<file path="src/rtl/uart_tx.sv">
// ---------------------------------------------------------------------------
// uart_tx -- buffered 8N1 serial transmitter
//
// Bytes offered on data/valid are queued in a small FIFO and shifted out
// LSB first on tx as start bit, 8 data bits and one stop bit.  Back-to-back
// bytes are sent with no idle gap between stop and the next start bit.
//
// Parameters
//   CLKRATE   input clock frequency in Hz
//   BAUDRATE  serial bit rate in bit/s; one bit lasts CLKRATE/BAUDRATE clocks
//   DEPTH     FIFO entries, power of two, at least 2
//
// Ports
//   clk    in   sole clock, rising edge
//   rst_n  in   synchronous active-low reset
//   data   in   byte to transmit
//   valid  in   data is offered this cycle
//   ready  out  FIFO can accept a byte this cycle (registered !full)
//   tx     out  serial line, idle high, driven straight from a flop
//   busy   out  FIFO non-empty or a frame in progress
//   link   out  activity indicator, stretched 2^16 clocks after the last frame
// ---------------------------------------------------------------------------
module uart_tx #(
    parameter int CLKRATE  = 12_000_000,
    parameter int BAUDRATE = 115_200,
    parameter int DEPTH    = 4
) (
    input  logic       clk,
    input  logic       rst_n,
    input  logic [7:0] data,
    input  logic       valid,
    output logic       ready,
    output logic       tx,
    output logic       busy,
    output logic       link
);

    localparam int DIVISOR = CLKRATE / BAUDRATE;
    localparam int BAUD_W  = (DIVISOR > 1) ? $clog2(DIVISOR) : 1;
    localparam int PTR_W   = $clog2(DEPTH);
    localparam int LINK_W  = 16;

    localparam logic [BAUD_W-1:0] BAUD_LAST  = BAUD_W'(DIVISOR - 1);
    localparam logic [PTR_W:0]    FULL_COUNT = (PTR_W + 1)'(DEPTH);

    typedef enum logic [1:0] {
        IDLE  = 2'd0,
        START = 2'd1,
        DATA  = 2'd2,
        STOP  = 2'd3
    } state_t;

    // ------------------------------------------------------------------
    // FIFO storage and bookkeeping
    // ------------------------------------------------------------------
    logic [7:0]       mem [DEPTH];
    logic [PTR_W-1:0] wr_ptr;
    logic [PTR_W-1:0] rd_ptr;
    logic [PTR_W:0]   count;
    logic [PTR_W:0]   count_next;

    logic push;
    logic pop;

    assign push = valid && ready;

    always_comb begin
        count_next = count;
        case ({push, pop})
            2'b10:   count_next = count + 1'b1;
            2'b01:   count_next = count - 1'b1;
            default: count_next = count;   // idle, or push and pop cancel out
        endcase
    end

    // NOTE: the storage array carries no reset; only pointers and count do.
    // Stale entries are never read because count gates every pop, and an
    // unreset array maps onto plain RAM/flop banks without a reset tree.
    always_ff @(posedge clk) begin
        if (push) begin
            mem[wr_ptr] <= data;
        end
    end

    // ------------------------------------------------------------------
    // Transmit state machine: next-state and datapath
    // ------------------------------------------------------------------
    state_t            state;
    state_t            state_next;
    logic [7:0]        shift;
    logic [7:0]        shift_next;
    logic [BAUD_W-1:0] baud;
    logic [BAUD_W-1:0] baud_next;
    logic [2:0]        bit_idx;
    logic [2:0]        bit_next;
    logic              tx_next;

    // NOTE: every signal assigned here gets a default first, so no path can
    // leave it unassigned and no latch is inferred.
    always_comb begin
        state_next = state;
        shift_next = shift;
        baud_next  = baud;
        bit_next   = bit_idx;
        tx_next    = tx;
        pop        = 1'b0;

        case (state)
            IDLE: begin
                tx_next = 1'b1;
                if (count != '0) begin
                    pop        = 1'b1;
                    shift_next = mem[rd_ptr];
                    tx_next    = 1'b0;
                    baud_next  = '0;
                    state_next = START;
                end
            end

            START: begin
                if (baud == BAUD_LAST) begin
                    tx_next    = shift[0];
                    bit_next   = '0;
                    baud_next  = '0;
                    state_next = DATA;
                end else begin
                    baud_next = baud + 1'b1;
                end
            end

            DATA: begin
                if (baud == BAUD_LAST) begin
                    shift_next = {1'b0, shift[7:1]};
                    baud_next  = '0;
                    if (bit_idx == 3'd7) begin
                        tx_next    = 1'b1;
                        state_next = STOP;
                    end else begin
                        // shift[1] is the bit that lands in shift[0] this edge
                        tx_next  = shift[1];
                        bit_next = bit_idx + 1'b1;
                    end
                end else begin
                    baud_next = baud + 1'b1;
                end
            end

            STOP: begin
                if (baud == BAUD_LAST) begin
                    baud_next = '0;
                    if (count != '0) begin
                        // chain straight into the next start bit, no idle gap
                        pop        = 1'b1;
                        shift_next = mem[rd_ptr];
                        tx_next    = 1'b0;
                        state_next = START;
                    end else begin
                        state_next = IDLE;
                    end
                end else begin
                    baud_next = baud + 1'b1;
                end
            end

            default: begin
                tx_next    = 1'b1;
                state_next = IDLE;
            end
        endcase
    end

    // ------------------------------------------------------------------
    // Registers
    // ------------------------------------------------------------------
    logic [LINK_W-1:0] link_cnt;

    // NOTE: all state updates use non-blocking assignments so every flop
    // samples pre-edge values regardless of statement order.
    always_ff @(posedge clk) begin
        if (!rst_n) begin
            state    <= IDLE;
            shift    <= '0;
            baud     <= '0;
            bit_idx  <= '0;
            tx       <= 1'b1;
            wr_ptr   <= '0;
            rd_ptr   <= '0;
            count    <= '0;
            ready    <= 1'b0;
            link_cnt <= '0;
            link     <= 1'b0;
        end else begin
            state   <= state_next;
            shift   <= shift_next;
            baud    <= baud_next;
            bit_idx <= bit_next;
            tx      <= tx_next;

            if (push) begin
                wr_ptr <= wr_ptr + 1'b1;   // wraps modulo DEPTH
            end
            if (pop) begin
                rd_ptr <= rd_ptr + 1'b1;
            end
            count <= count_next;
            ready <= (count_next != FULL_COUNT);

            // The stretch counter is held at its maximum for every clock a
            // frame is active and counts down once idle, so link stays high
            // for exactly 2^16 clocks after the return to IDLE; a new frame
            // reloads it.
            if (state != IDLE) begin
                link_cnt <= '1;
            end else if (link_cnt != '0) begin
                link_cnt <= link_cnt - 1'b1;
            end
            link <= (state_next != IDLE) || (link_cnt != '0);
        end
    end

    assign busy = (state != IDLE) || (count != '0);

endmodule

</file>
<file path="config.mk">
export PLATFORM = ihp-sg13g2
export DESIGN_NAME = uart_tx
export DESIGN_NICKNAME = d
export VERILOG_FILES = /design/src/rtl/uart_tx.sv
export SDC_FILE = /design/constraint.sdc
export NUM_CORES = 1
export LEC_CHECK = 0
export ABC_CLOCK_PERIOD_IN_PS = 3150
export BUFFER_PORTS_ARGS = -buffer_cell sg13g2_buf_2
export CAP_MARGIN = 20
export CORE_MARGIN = 22
export CORE_UTILIZATION = 40
export DETAILED_ROUTE_END_ITERATION = 16
export GPL_TIMING_DRIVEN = 0
export PLACE_DENSITY = 0.56
export SYNTH_ARGS = -nofsm -noshare
export SYNTH_HDL_FRONTEND = slang
export SYNTH_SLANG_ARGS = --single-unit
export TNS_END_PERCENT = 20
</file>
<file path="constraint.sdc">
create_clock -name clk -period 3.15 [get_ports clk]
set_input_delay 0 -clock clk [delete_from_list [all_inputs] [get_ports clk]]
set_output_delay 0 -clock clk [all_outputs]
set_load 0.05 [all_outputs]
</file>
==> results.txt, run 1 <==
status -> complete, but fails checks
failing checks -> max-fanout violations
clock latency on the worst-skew pair -> 0.33 ns
number of well taps -> 0
remaining antenna violation count after routing -> 0
Seq cells post-synth -> 80
All-Layer GR Usage -> 0.0546
final worst-path cycle share -> 0.498
diode count -> 0
crit path kind -> flop to flop
simple-gate share of the synthesized area -> 0.173
IO buf count -> 13
die width -> 183 um
Cell Count, Final, Fillers Out -> 537
post-route minimum period -> 1.57 ns
RePlAce Congestion -> 0.471
power share of the clock group -> 0.191
slowest stage delay, CP -> 0.35 ns
Routed wire per std cell -> 23.6 um
Max transition margin -> 0.830
CTS tree -> built
main combinational cell family by area after synthesis -> simple AND/OR/NAND/NOR gates
max-fanout violation count -> 1
worst setup path startpoint -> state[1]
Starting Density -> 0.408
mux contribution to synthesized area -> 0.165
share of the synthesized area in the top cell type -> 0.511
Synth Flop Type -> dfrbpq_1
Yosys cell types -> 36
Total Wirelength -> 12700 um
Peak Freq -> 638 MHz
Iter 0 DRT Violations -> 150
hpwl dp -> 9400 um
R2R cell count -> 7
Worst Path Arrival -> 1.79 ns
sw frac -> 0.243
post-cts sizing count -> 0
grt ovf -> 0
die height -> 183 um
largest net degree at the start of global routing -> 17
initial antenna violation count -> 0
Area contributors post-synth -> dfrbpq_1 51%, mux2_1 13%, mux4_1 4.0%
Ys Warns -> 1
Seq/Total Area, Yosys -> 0.511
net switching power of the design -> 826 uW
Mean Syn Cell Area -> 19.0 um2
Leakage Power -> 659 nW
Fill cells -> 1086
Crit path required time -> 3.37 ns
mapped cell area -> 7670 um2
Setup Skew -> 0.00480 ns
Pre-antenna DRT Iters -> 4
Metal4 WL -> 45 um
P_int -> 2.57 mW
first-pass GRT wire length -> 20900 um
Worst VDD drop -> 2.09 mV
# hold bufs at CTS -> 9
Fin. Hold Viols -> 0
wl on Metal2 -> 7080 um
share of cells above drive strength 1 -> 0.0950
Inst Count DP -> 511
Clock Tree Buf Depth -> 2
DR vias/cell -> 5.77
maxcap violations -> 0
Gate power share -> 0.268
final setup TNS -> 0 ns
Hold Crit Class -> input port to flop
area leader, netlist -> dfrbpq_1
via count -> 3100
clk root buf -> buf_4
Nets -> 550
clk sink count -> 80
# IOs -> 15
Synth-to-Final Area Change -> 17.5%
CTS H-tree depth -> 4
row cnt -> 36
R2R Path Start -> state[1]
worst-margin pin slew -> 0.426 ns
Startpoint Class -> flop
Core Box Area -> 18800 um2
post-synthesis xor/xnor area fraction -> 0.0132
commonest cells in the netlist -> 80 x dfrbpq_1, 53 x mux2_1, 33 x a21oi_1
TritonCTS buffer count -> 17
RSZ-0062 raised after global routing -> false
FF-to-FF setup slack -> 1.58 ns
Flop pwr share -> 0.542
CP Cell Sequence -> buf_8 -> buf_1 -> inv_2 -> nor4_2 -> a21oi_2 -> a22oi_1 -> mux2_1
Crit-path slowest cell -> nor4_2
Post-CTS Setup Repair Bufs -> 0
Final Util -> 0.480
clock slew at reported path FFs -> 0.03 ns
Pins Over Slew Limit -> 0
top-count cell post-synth -> dfrbpq_1
compound-gate portion of the synthesized area -> 0.0855
Metal3 routed WL -> 5560 um
vias in the first global route -> 3296
CP Capture Type -> flop
die area -> 33300 um2
Cell Pwr Density -> 377 nW/um2
crit path to -> count[1]
Max FO, Critical Path -> 8
Setup-failing EPs final -> 0
Mapped Cells -> 403
RR Endpoint -> count[1]
drt drc -> 0
worst max-delay path, delay by kind of cell, from the launching register on:
family	cells	cell delay, ns
buffers and inverters	3	0.34
multiplexers	1	0.18
AND/OR/NAND/NOR	1	0.35
flip-flops	1	0.19
AO/OA/AOI/OAI	2	0.40
cell usage in the layout, fill, tap and decap left out, types with 3 or more instances in the layout:
master,netlist,routed
xnor2_1,6,6
nor2_1,31,31
a22oi_1,7,7
buf_4,4,5
mux2_1,53,53
nand2b_1,9,9
dfrbpq_1,80,80
inv_1,14,14
a21oi_1,33,33
mux4_1,8,8
buf_8,4,20
buf_1,20,36
nor4_1,5,5
or2_1,3,3
o21ai_1,23,23
a221oi_1,3,3
and2_1,21,21
and4_1,3,3
nor3_1,15,15
nand3_1,17,17
buf_2,1,14
nor4_2,3,3
dlygate4sd3_1,0,9
nor2b_1,5,5
nand2_1,12,12
tiehi,1,80
or4_1,4,4
how the worst min path moves through the flow:
stage | depth (start not counted) | slack [ns] | startpoint | endpoint
after floorplan | 1 | 0.13 | data[0] | mem[0][0]
after detailed placement | 2 | 0.22 | data[7] | mem[2][7]
final | 5 | 0.05 | valid | ready
after global routing | 5 | 0.06 | valid | count[2]
after global placement | 2 | 0.22 | data[6] | mem[2][6]
after CTS | 5 | 0.03 | valid | count[2]
power by group through the flow:
| stage | registers [mW] | logic, mW | clock network [mW] |
|---|---|---|---|
| finish | 1.84 | 0.909 | 0.647 |
| global route | 1.86 | 1.01 | 0.704 |
| CTS | 1.84 | 0.916 | 0.667 |
| detailed placement | 1.86 | 0.902 | 0 |
| global placement | 1.85 | 0.873 | 0 |
| floorplan | 1.83 | 0.709 | 0 |
metrics by stage:
step | cell area [um2] | hold WS, ns | setup WS, ns | total power [mW]
final | 9020 | 0.0521 | 1.58 | 3.40
after global routing | 9020 | 0.0627 | 1.44 | 3.58
after CTS | 9020 | 0.0336 | 1.57 | 3.43
after detailed placement | 8480 | 0.216 | 1.59 | 2.76
after global placement | 8370 | 0.215 | 1.66 | 2.72
after floorplan | 8250 | 0.129 | 1.86 | 2.54
sequential cells by signal (all words and copies together) (netlist names), named ones only:
name      cells
mem          32
link_cnt     16
shift         8
baud          7
bit_idx       3
count         3
rd_ptr        2
state         2
wr_ptr        2
link          1
ready         1
tx            1
layout make-up:
cell class,instances,area [um2],area share
buffer,29,307,0.0340
clock buffer,17,392,0.0434
inverter,16,90.7,0.0101
multi-input combinational,277,3350,0.371
sequential,80,3920,0.434
tie,80,581,0.0644
timing repair buffer,38,381,0.0422
routing by layer:
layer / share of wire / global-route usage / vias to the layer above
Metal1: - / - / 1682
Metal2: 0.56 / 0.140 / 1400
Metal3: 0.44 / 0.0848 / 18
Metal4: 0.0035 / 0 / 0
Metal5: 0 / 0 / -
kinds of logic (layout without fill, tap and decap cells):
group                  Yosys count  after routing
multiplexers                    61             61
AO/OA/AOI/OAI                   68             68
buffers and inverters           45            100
other                            1             80
XOR/XNOR                         7              7
flip-flops                      80             80
AND/OR/NAND/NOR                141            141
Note: power is estimated with default switching activity, not from simulation.
==> run 2: changes to the inputs <==
- ABC_AREA: unset -> 1
- ABC_CLOCK_PERIOD_IN_PS: 3150 -> 1390
- PLACE_DENSITY: 0.56 -> 0.59
- clock period: 3.15 -> 1.39 ns (I/O delays scaled with it)
==> run 2 against run 1 <==
Via count grew 9.1%. Final cell count grew 17%. Count of clock-buffer cells in the layout is the same. The flow finishes with violations (negative hold slack, max-fanout violations). First-iteration DRC count grew 4.0%. Core utilization grew 2.3 points. Clock skew is essentially flat. Fmax grew 16%. Register-to-register slack lost 1.5 ns. Combinational power grew to 2.6 times the previous value. Clock power grew 120%.
==> results.txt, run 2 <==
Regs by FF count -> mem x32, link_cnt x16, shift x8
Area contributors post-synth -> dfrbpq_1 55%, nand2_1 8.3%, o21ai_1 6.9%
Synth Flop Type -> dfrbpq_1
Seq/Total Area, Yosys -> 0.554
simple-gate share of the synthesized area -> 0.233
clock latency on the worst-skew pair -> 0.34 ns
Pins Over Slew Limit -> 0
clock slew at reported path FFs -> 0.03 ns
Crit path required time -> 1.60 ns
Pre-antenna DRT Iters -> 4
Total Wirelength -> 12600 um
hpwl dp -> 9350 um
DR vias/cell -> 5.40
max-fanout violation count -> 1
CP Capture Type -> flop
largest net degree at the start of global routing -> 17
Peak Freq -> 742 MHz
drt drc -> 0
Max FO, Critical Path -> 8
TritonCTS buffer count -> 17
die area -> 31300 um2
Mean Syn Cell Area -> 15.2 um2
row cnt -> 35
wl on Metal2 -> 7280 um
Fin. Hold Viols -> 1
final setup TNS -> 0 ns
RePlAce Congestion -> 0.477
Worst VDD drop -> 10.8 mV
share of the synthesized area in the top cell type -> 0.554
RSZ-0062 raised after global routing -> true
status -> complete, but fails checks
diode count -> 0
die width -> 177 um
Worst Hold End -> wr_ptr[0]
post-route minimum period -> 1.35 ns
commonest non-fill, non-tap cell in the layout -> tiehi
Leakage Power -> 578 nW
compound-gate portion of the synthesized area -> 0.143
Clock Tree Buf Depth -> 2
worst hold margin -> -0.000681 ns
top-count cell post-synth -> nand2_1
Nets -> 639
Biggest register -> mem
Ys Warns -> 1
PnR worst setup slack -> 0.0426 ns
grt ovf -> 0
WHS Path Cells -> 5
Setup Skew -> 0.00529 ns
share of cells above drive strength 1 -> 0.125
final worst-path cycle share -> 0.969
R2R Path Start -> link_cnt[0]
crit path kind -> flop to flop
remaining antenna violation count after routing -> 0
number of well taps -> 0
RR Endpoint -> link_cnt[2]
Iter 0 DRT Violations -> 156
Yosys cell types -> 26
HP Start -> valid
Starting Density -> 0.404
Max transition margin -> 0.913
Cell Pwr Density -> 952 nW/um2
initial antenna violation count -> 0
worst-margin pin slew -> 0.219 ns
maxcap violations -> 0
Setup-failing EPs final -> 0
clk root buf -> buf_4
IO buf count -> 13
post-synthesis xor/xnor area fraction -> 0.00616
R2R cell count -> 12
clk sink count -> 80
Metal3 routed WL -> 5040 um
dpl ws -> -0.510 ns
All-Layer GR Usage -> 0.0574
Metal4 WL -> 285 um
Routed wire per std cell -> 20.1 um
CTS H-tree depth -> 4
failing checks -> negative hold slack, max-fanout violations
Startpoint Class -> flop
Seq cells post-synth -> 80
die height -> 177 um
Hold Crit Class -> input port to flop
Mapped Cells -> 466
area leader, netlist -> dfrbpq_1
CTS tree -> built
Synth-to-Final Area Change -> 24.4%
vias in the first global route -> 3421
Worst Path Arrival -> 1.56 ns
via count -> 3383
# IOs -> 15
FF-to-FF setup slack -> 0.04 ns
mux contribution to synthesized area -> 0.00256
main combinational cell family by area after synthesis -> simple AND/OR/NAND/NOR gates
first-pass GRT wire length -> 20400 um
number of flip-flops in the largest register -> 32
most frequent cells in the layout -> 80 x tiehi, 74 x dfrbpq_1, 72 x nand2_1
commonest cells in the netlist -> 81 x nand2_1, 80 x dfrbpq_1, 54 x o21ai_1
mapped cell area -> 7070 um2
Core Box Area -> 17500 um2
-- run 2: cell count changes after synthesis, sizes merged, moves of 11 or more --
cell,before,now
o21ai,23,54
mux2,53,1
buf,29,18
and2,21,4
nor2,33,56
inv,16,52
a21oi,35,48
nand2,14,81
-- run 2: worst max-delay path by stage --
stage | from | endpoint | slack, ns | cells past startpoint
global route | link_cnt[0] | link_cnt[7] | -0.05 | 12
global placement | link_cnt[0] | link_cnt[3] | -0.26 | 11
detailed placement | link_cnt[0] | link_cnt[5] | -0.51 | 12
floorplan | link_cnt[0] | link_cnt[10] | 0.0001 | 11
CTS | link_cnt[1] | link_cnt[12] | -0.002 | 13
finish | link_cnt[0] | link_cnt[2] | 0.04 | 12
-- run 2: cell type report --
type | count | area, um2
fill | 1050 | 8730
sequential | 80 | 3930
multi-input combinational | 315 | 2800
timing repair buffer | 64 | 659
tie | 80 | 581
clock buffer | 17 | 392
inverter | 52 | 288
buffer | 18 | 147
-- run 2: logic make-up after synthesis --
logic type,count (synthesis)
compound gates,109
xor+xnor,3
buf+inv,70
flops,80
mux,1
other cells,1
simple gates,202
-- run 2: stage by stage --
stage,area (um2),std cells,utilization,power (mW)
6_report,8800,626,0.502,8.38
5_1_grt,8800,626,0.502,8.87
4_1_cts,8620,618,0.492,8.30
3_5_place_dp,7900,576,0.451,6.68
3_3_place_gp,7770,558,0.443,6.56
2_1_floorplan,7650,545,-,6.11
-- run 2: what timing repair did --
item                       4_1_cts  5_1_grt
pin swaps                        7       10
setup buffers                   16       12
setup endpoints to repair       39       45
hold endpoints to repair        38        0
hold buffers                     9        0
resized for setup               21       26
-- run 2: per-layer routing --
metal / global-route usage / share of wire / vias to the layer above
Metal4: 0 / 0.023 / 0
Metal2: 0.155 / 0.58 / 1481
Metal3: 0.0829 / 0.40 / 67
Metal5: 0 / 0 / -
Metal1: - / - / 1835
-- run 2: where the power goes --
| part | switching, mW | internal (mW) | total, mW |
|---|---|---|---|
| sequential | 0.300 | 4.27 | 4.57 |
| clock | 0.586 | 0.867 | 1.45 |
| combinational | 1.38 | 0.980 | 2.36 |
-- run 2: worst max-delay path, stage by stage (launching register included) --
cell and delay [ns]:
dfrbpq_2 0.19, nor2_2 0.06, nand3_1 0.13, nor2_2 0.09, nand2b_2 0.07, nor2b_2 0.06, nand3b_1 0.12, nor2_2 0.09
nand3_1 0.12, nor2_2 0.10, buf_8 0.10, buf_16 0.07, nor3_1 0.03
==> run 3: changes to the inputs <==
- CTS_BUF_LIST: unset -> sg13g2_buf_8 sg13g2_buf_16
==> run 3 against run 2 <==
Via count down 1.2%. Clock power increased by 68%. Critical endpoint unchanged. Largest power group unchanged. Routed wire length is 0.20% higher. Sequential cell count unchanged. The flow finishes with violations (max-fanout violations).
==> results.txt, run 3 (synthesis results as in run 2) <==
via count -> 3341
clk root buf -> buf_8
maxcap violations -> 0
Flop pwr share -> 0.490
final worst-path cycle share -> 0.961
status -> complete, but fails checks
Gate power share -> 0.249
Worst VDD drop -> 21.0 mV
RePlAce Congestion -> 0.477
clock latency on the worst-skew pair -> 0.29 ns
post-route minimum period -> 1.34 ns
RSZ-0062 raised after global routing -> true
Setup Skew -> 0.00516 ns
diode count -> 0
die area -> 31300 um2
worst-margin pin slew -> 0.215 ns
CP Capture Type -> flop
# IOs -> 15
initial antenna violation count -> 0
clk sink count -> 80
Fin. Hold Viols -> 0
row cnt -> 35
share of cells above drive strength 1 -> 0.127
failing checks -> max-fanout violations
IO buf count -> 13
commonest non-fill, non-tap cell in the layout -> tiehi
TritonCTS buffer count -> 17
net switching power of the design -> 2.39 mW
Core Box Area -> 17500 um2
Metal4 WL -> 538 um
sw frac -> 0.256
max-fanout violation count -> 1
P_int -> 6.95 mW
Leakage Power -> 568 nW
Routed wire per std cell -> 20.3 um
remaining antenna violation count after routing -> 0
Cell Pwr Density -> 1020 nW/um2
Metal3 routed WL -> 4980 um
crit path kind -> flop to flop
Synth-to-Final Area Change -> 29.3%
Clock Tree Buf Depth -> 2
Worst Path Arrival -> 1.50 ns
number of well taps -> 0
Nets -> 636
Pins Over Slew Limit -> 0
Starting Density -> 0.404
final setup TNS -> 0 ns
CTS H-tree depth -> 4
number of flip-flops in the largest register -> 32
Pre-antenna DRT Iters -> 4
Max transition margin -> 0.914
most frequent cells in the layout -> 80 x tiehi, 75 x dfrbpq_1, 73 x nand2_1
Startpoint Class -> flop
grt ovf -> 0
die width -> 177 um
CTS tree -> built
PnR worst setup slack -> 0.0540 ns
Setup-failing EPs final -> 0
Crit path required time -> 1.55 ns
Iter 0 DRT Violations -> 141
die height -> 177 um
drt drc -> 0
power share of the clock group -> 0.261
DR vias/cell -> 5.36
hpwl dp -> 9350 um
Hold Crit Class -> input port to flop
largest net degree at the start of global routing -> 17
Max FO, Critical Path -> 8
wl on Metal2 -> 7120 um
Regs by FF count -> mem x32, link_cnt x16, shift x8
Biggest register -> mem
Total Wirelength -> 12600 um
first-pass GRT wire length -> 20300 um
vias in the first global route -> 3418
All-Layer GR Usage -> 0.0569
dpl ws -> -0.510 ns
Peak Freq -> 748 MHz
clock slew at reported path FFs -> 0.03 ns
[run 3: changes by cell type in the layout (fill, tap and decap cells not counted), sizes merged]
cell  change
buf       -3
[run 3: power groups by stage]
stage          Sequential, mW  Clock (mW)  Combinational, mW
2_1_floorplan            4.55           0               1.57
3_3_place_gp             4.56           0               2.00
3_5_place_dp             4.58           0               2.10
4_1_cts                  4.56        2.50               2.24
5_1_grt                  4.63        2.57               2.65
6_report                 4.58        2.44               2.33
[run 3: routing by layer]
metal   global-route usage  part of all wire  vias to the layer above
Metal5                   0                 0                        -
Metal4                   0             0.043                        0
Metal3              0.0830              0.39                       75
Metal2               0.153              0.56                     1436
Metal1                   -                 -                     1830
[run 3: through the flow]
| stage | area (um2) | power (mW) | instances | util | hold WS (ns) |
|---|---|---|---|---|---|
| final | 9150 | 9.34 | 623 | 0.522 | 0.0450 |
| after global placement | 7770 | 6.56 | 558 | 0.443 | 0.224 |
| after floorplan | 7650 | 6.11 | 545 | - | 0.143 |
| after CTS | 8980 | 9.30 | 618 | 0.512 | 0.0803 |
| after global routing | 9150 | 9.85 | 623 | 0.522 | 0.0564 |
| after detailed placement | 7900 | 6.68 | 576 | 0.451 | 0.237 |
[run 3: final cells by class]
type                            count  area, um2
Buffer                             18        147
Clock buffer                       17        749
Fill cell                        1022       8380
Inverter                           52        288
Multi-Input combinational cell    315       2820
Sequential cell                    80       3930
Tie cell                           80        581
Timing Repair Buffer               61        631
[run 3: worst paths after layout]
check / slack (ns) / to / startpoint / cells after the start
hold / removal: 0.04 / wr_ptr[0] / valid / 5
setup reg to reg: 0.05 / link_cnt[2] / link_cnt[0] / 12
setup / recovery: 0.05 / link_cnt[2] / link_cnt[0] / 12
hold reg to reg: 0.29 / mem[0][4] / mem[0][4] / 2
[run 3: what timing repair did]
action	4_1_cts	5_1_grt
gates resized for setup	20	27
endpoints found under the hold margin	35	0
setup buffers	16	11
hold buffers	9	0
setup endpoints to repair	41	50
pin swaps	7	10
[run 3: critical path, stage by stage, from the launching register on]
cell and delay, ns:
dfrbpq_2 0.19, nor2_2 0.06, nand3_1 0.13, nor2_2 0.09, nand2b_2 0.07, nor2b_2 0.06
nand3b_1 0.12, nor2_2 0.09, nand3_1 0.11, nor2_2 0.10, buf_8 0.10, buf_16 0.07
nor3_1 0.03
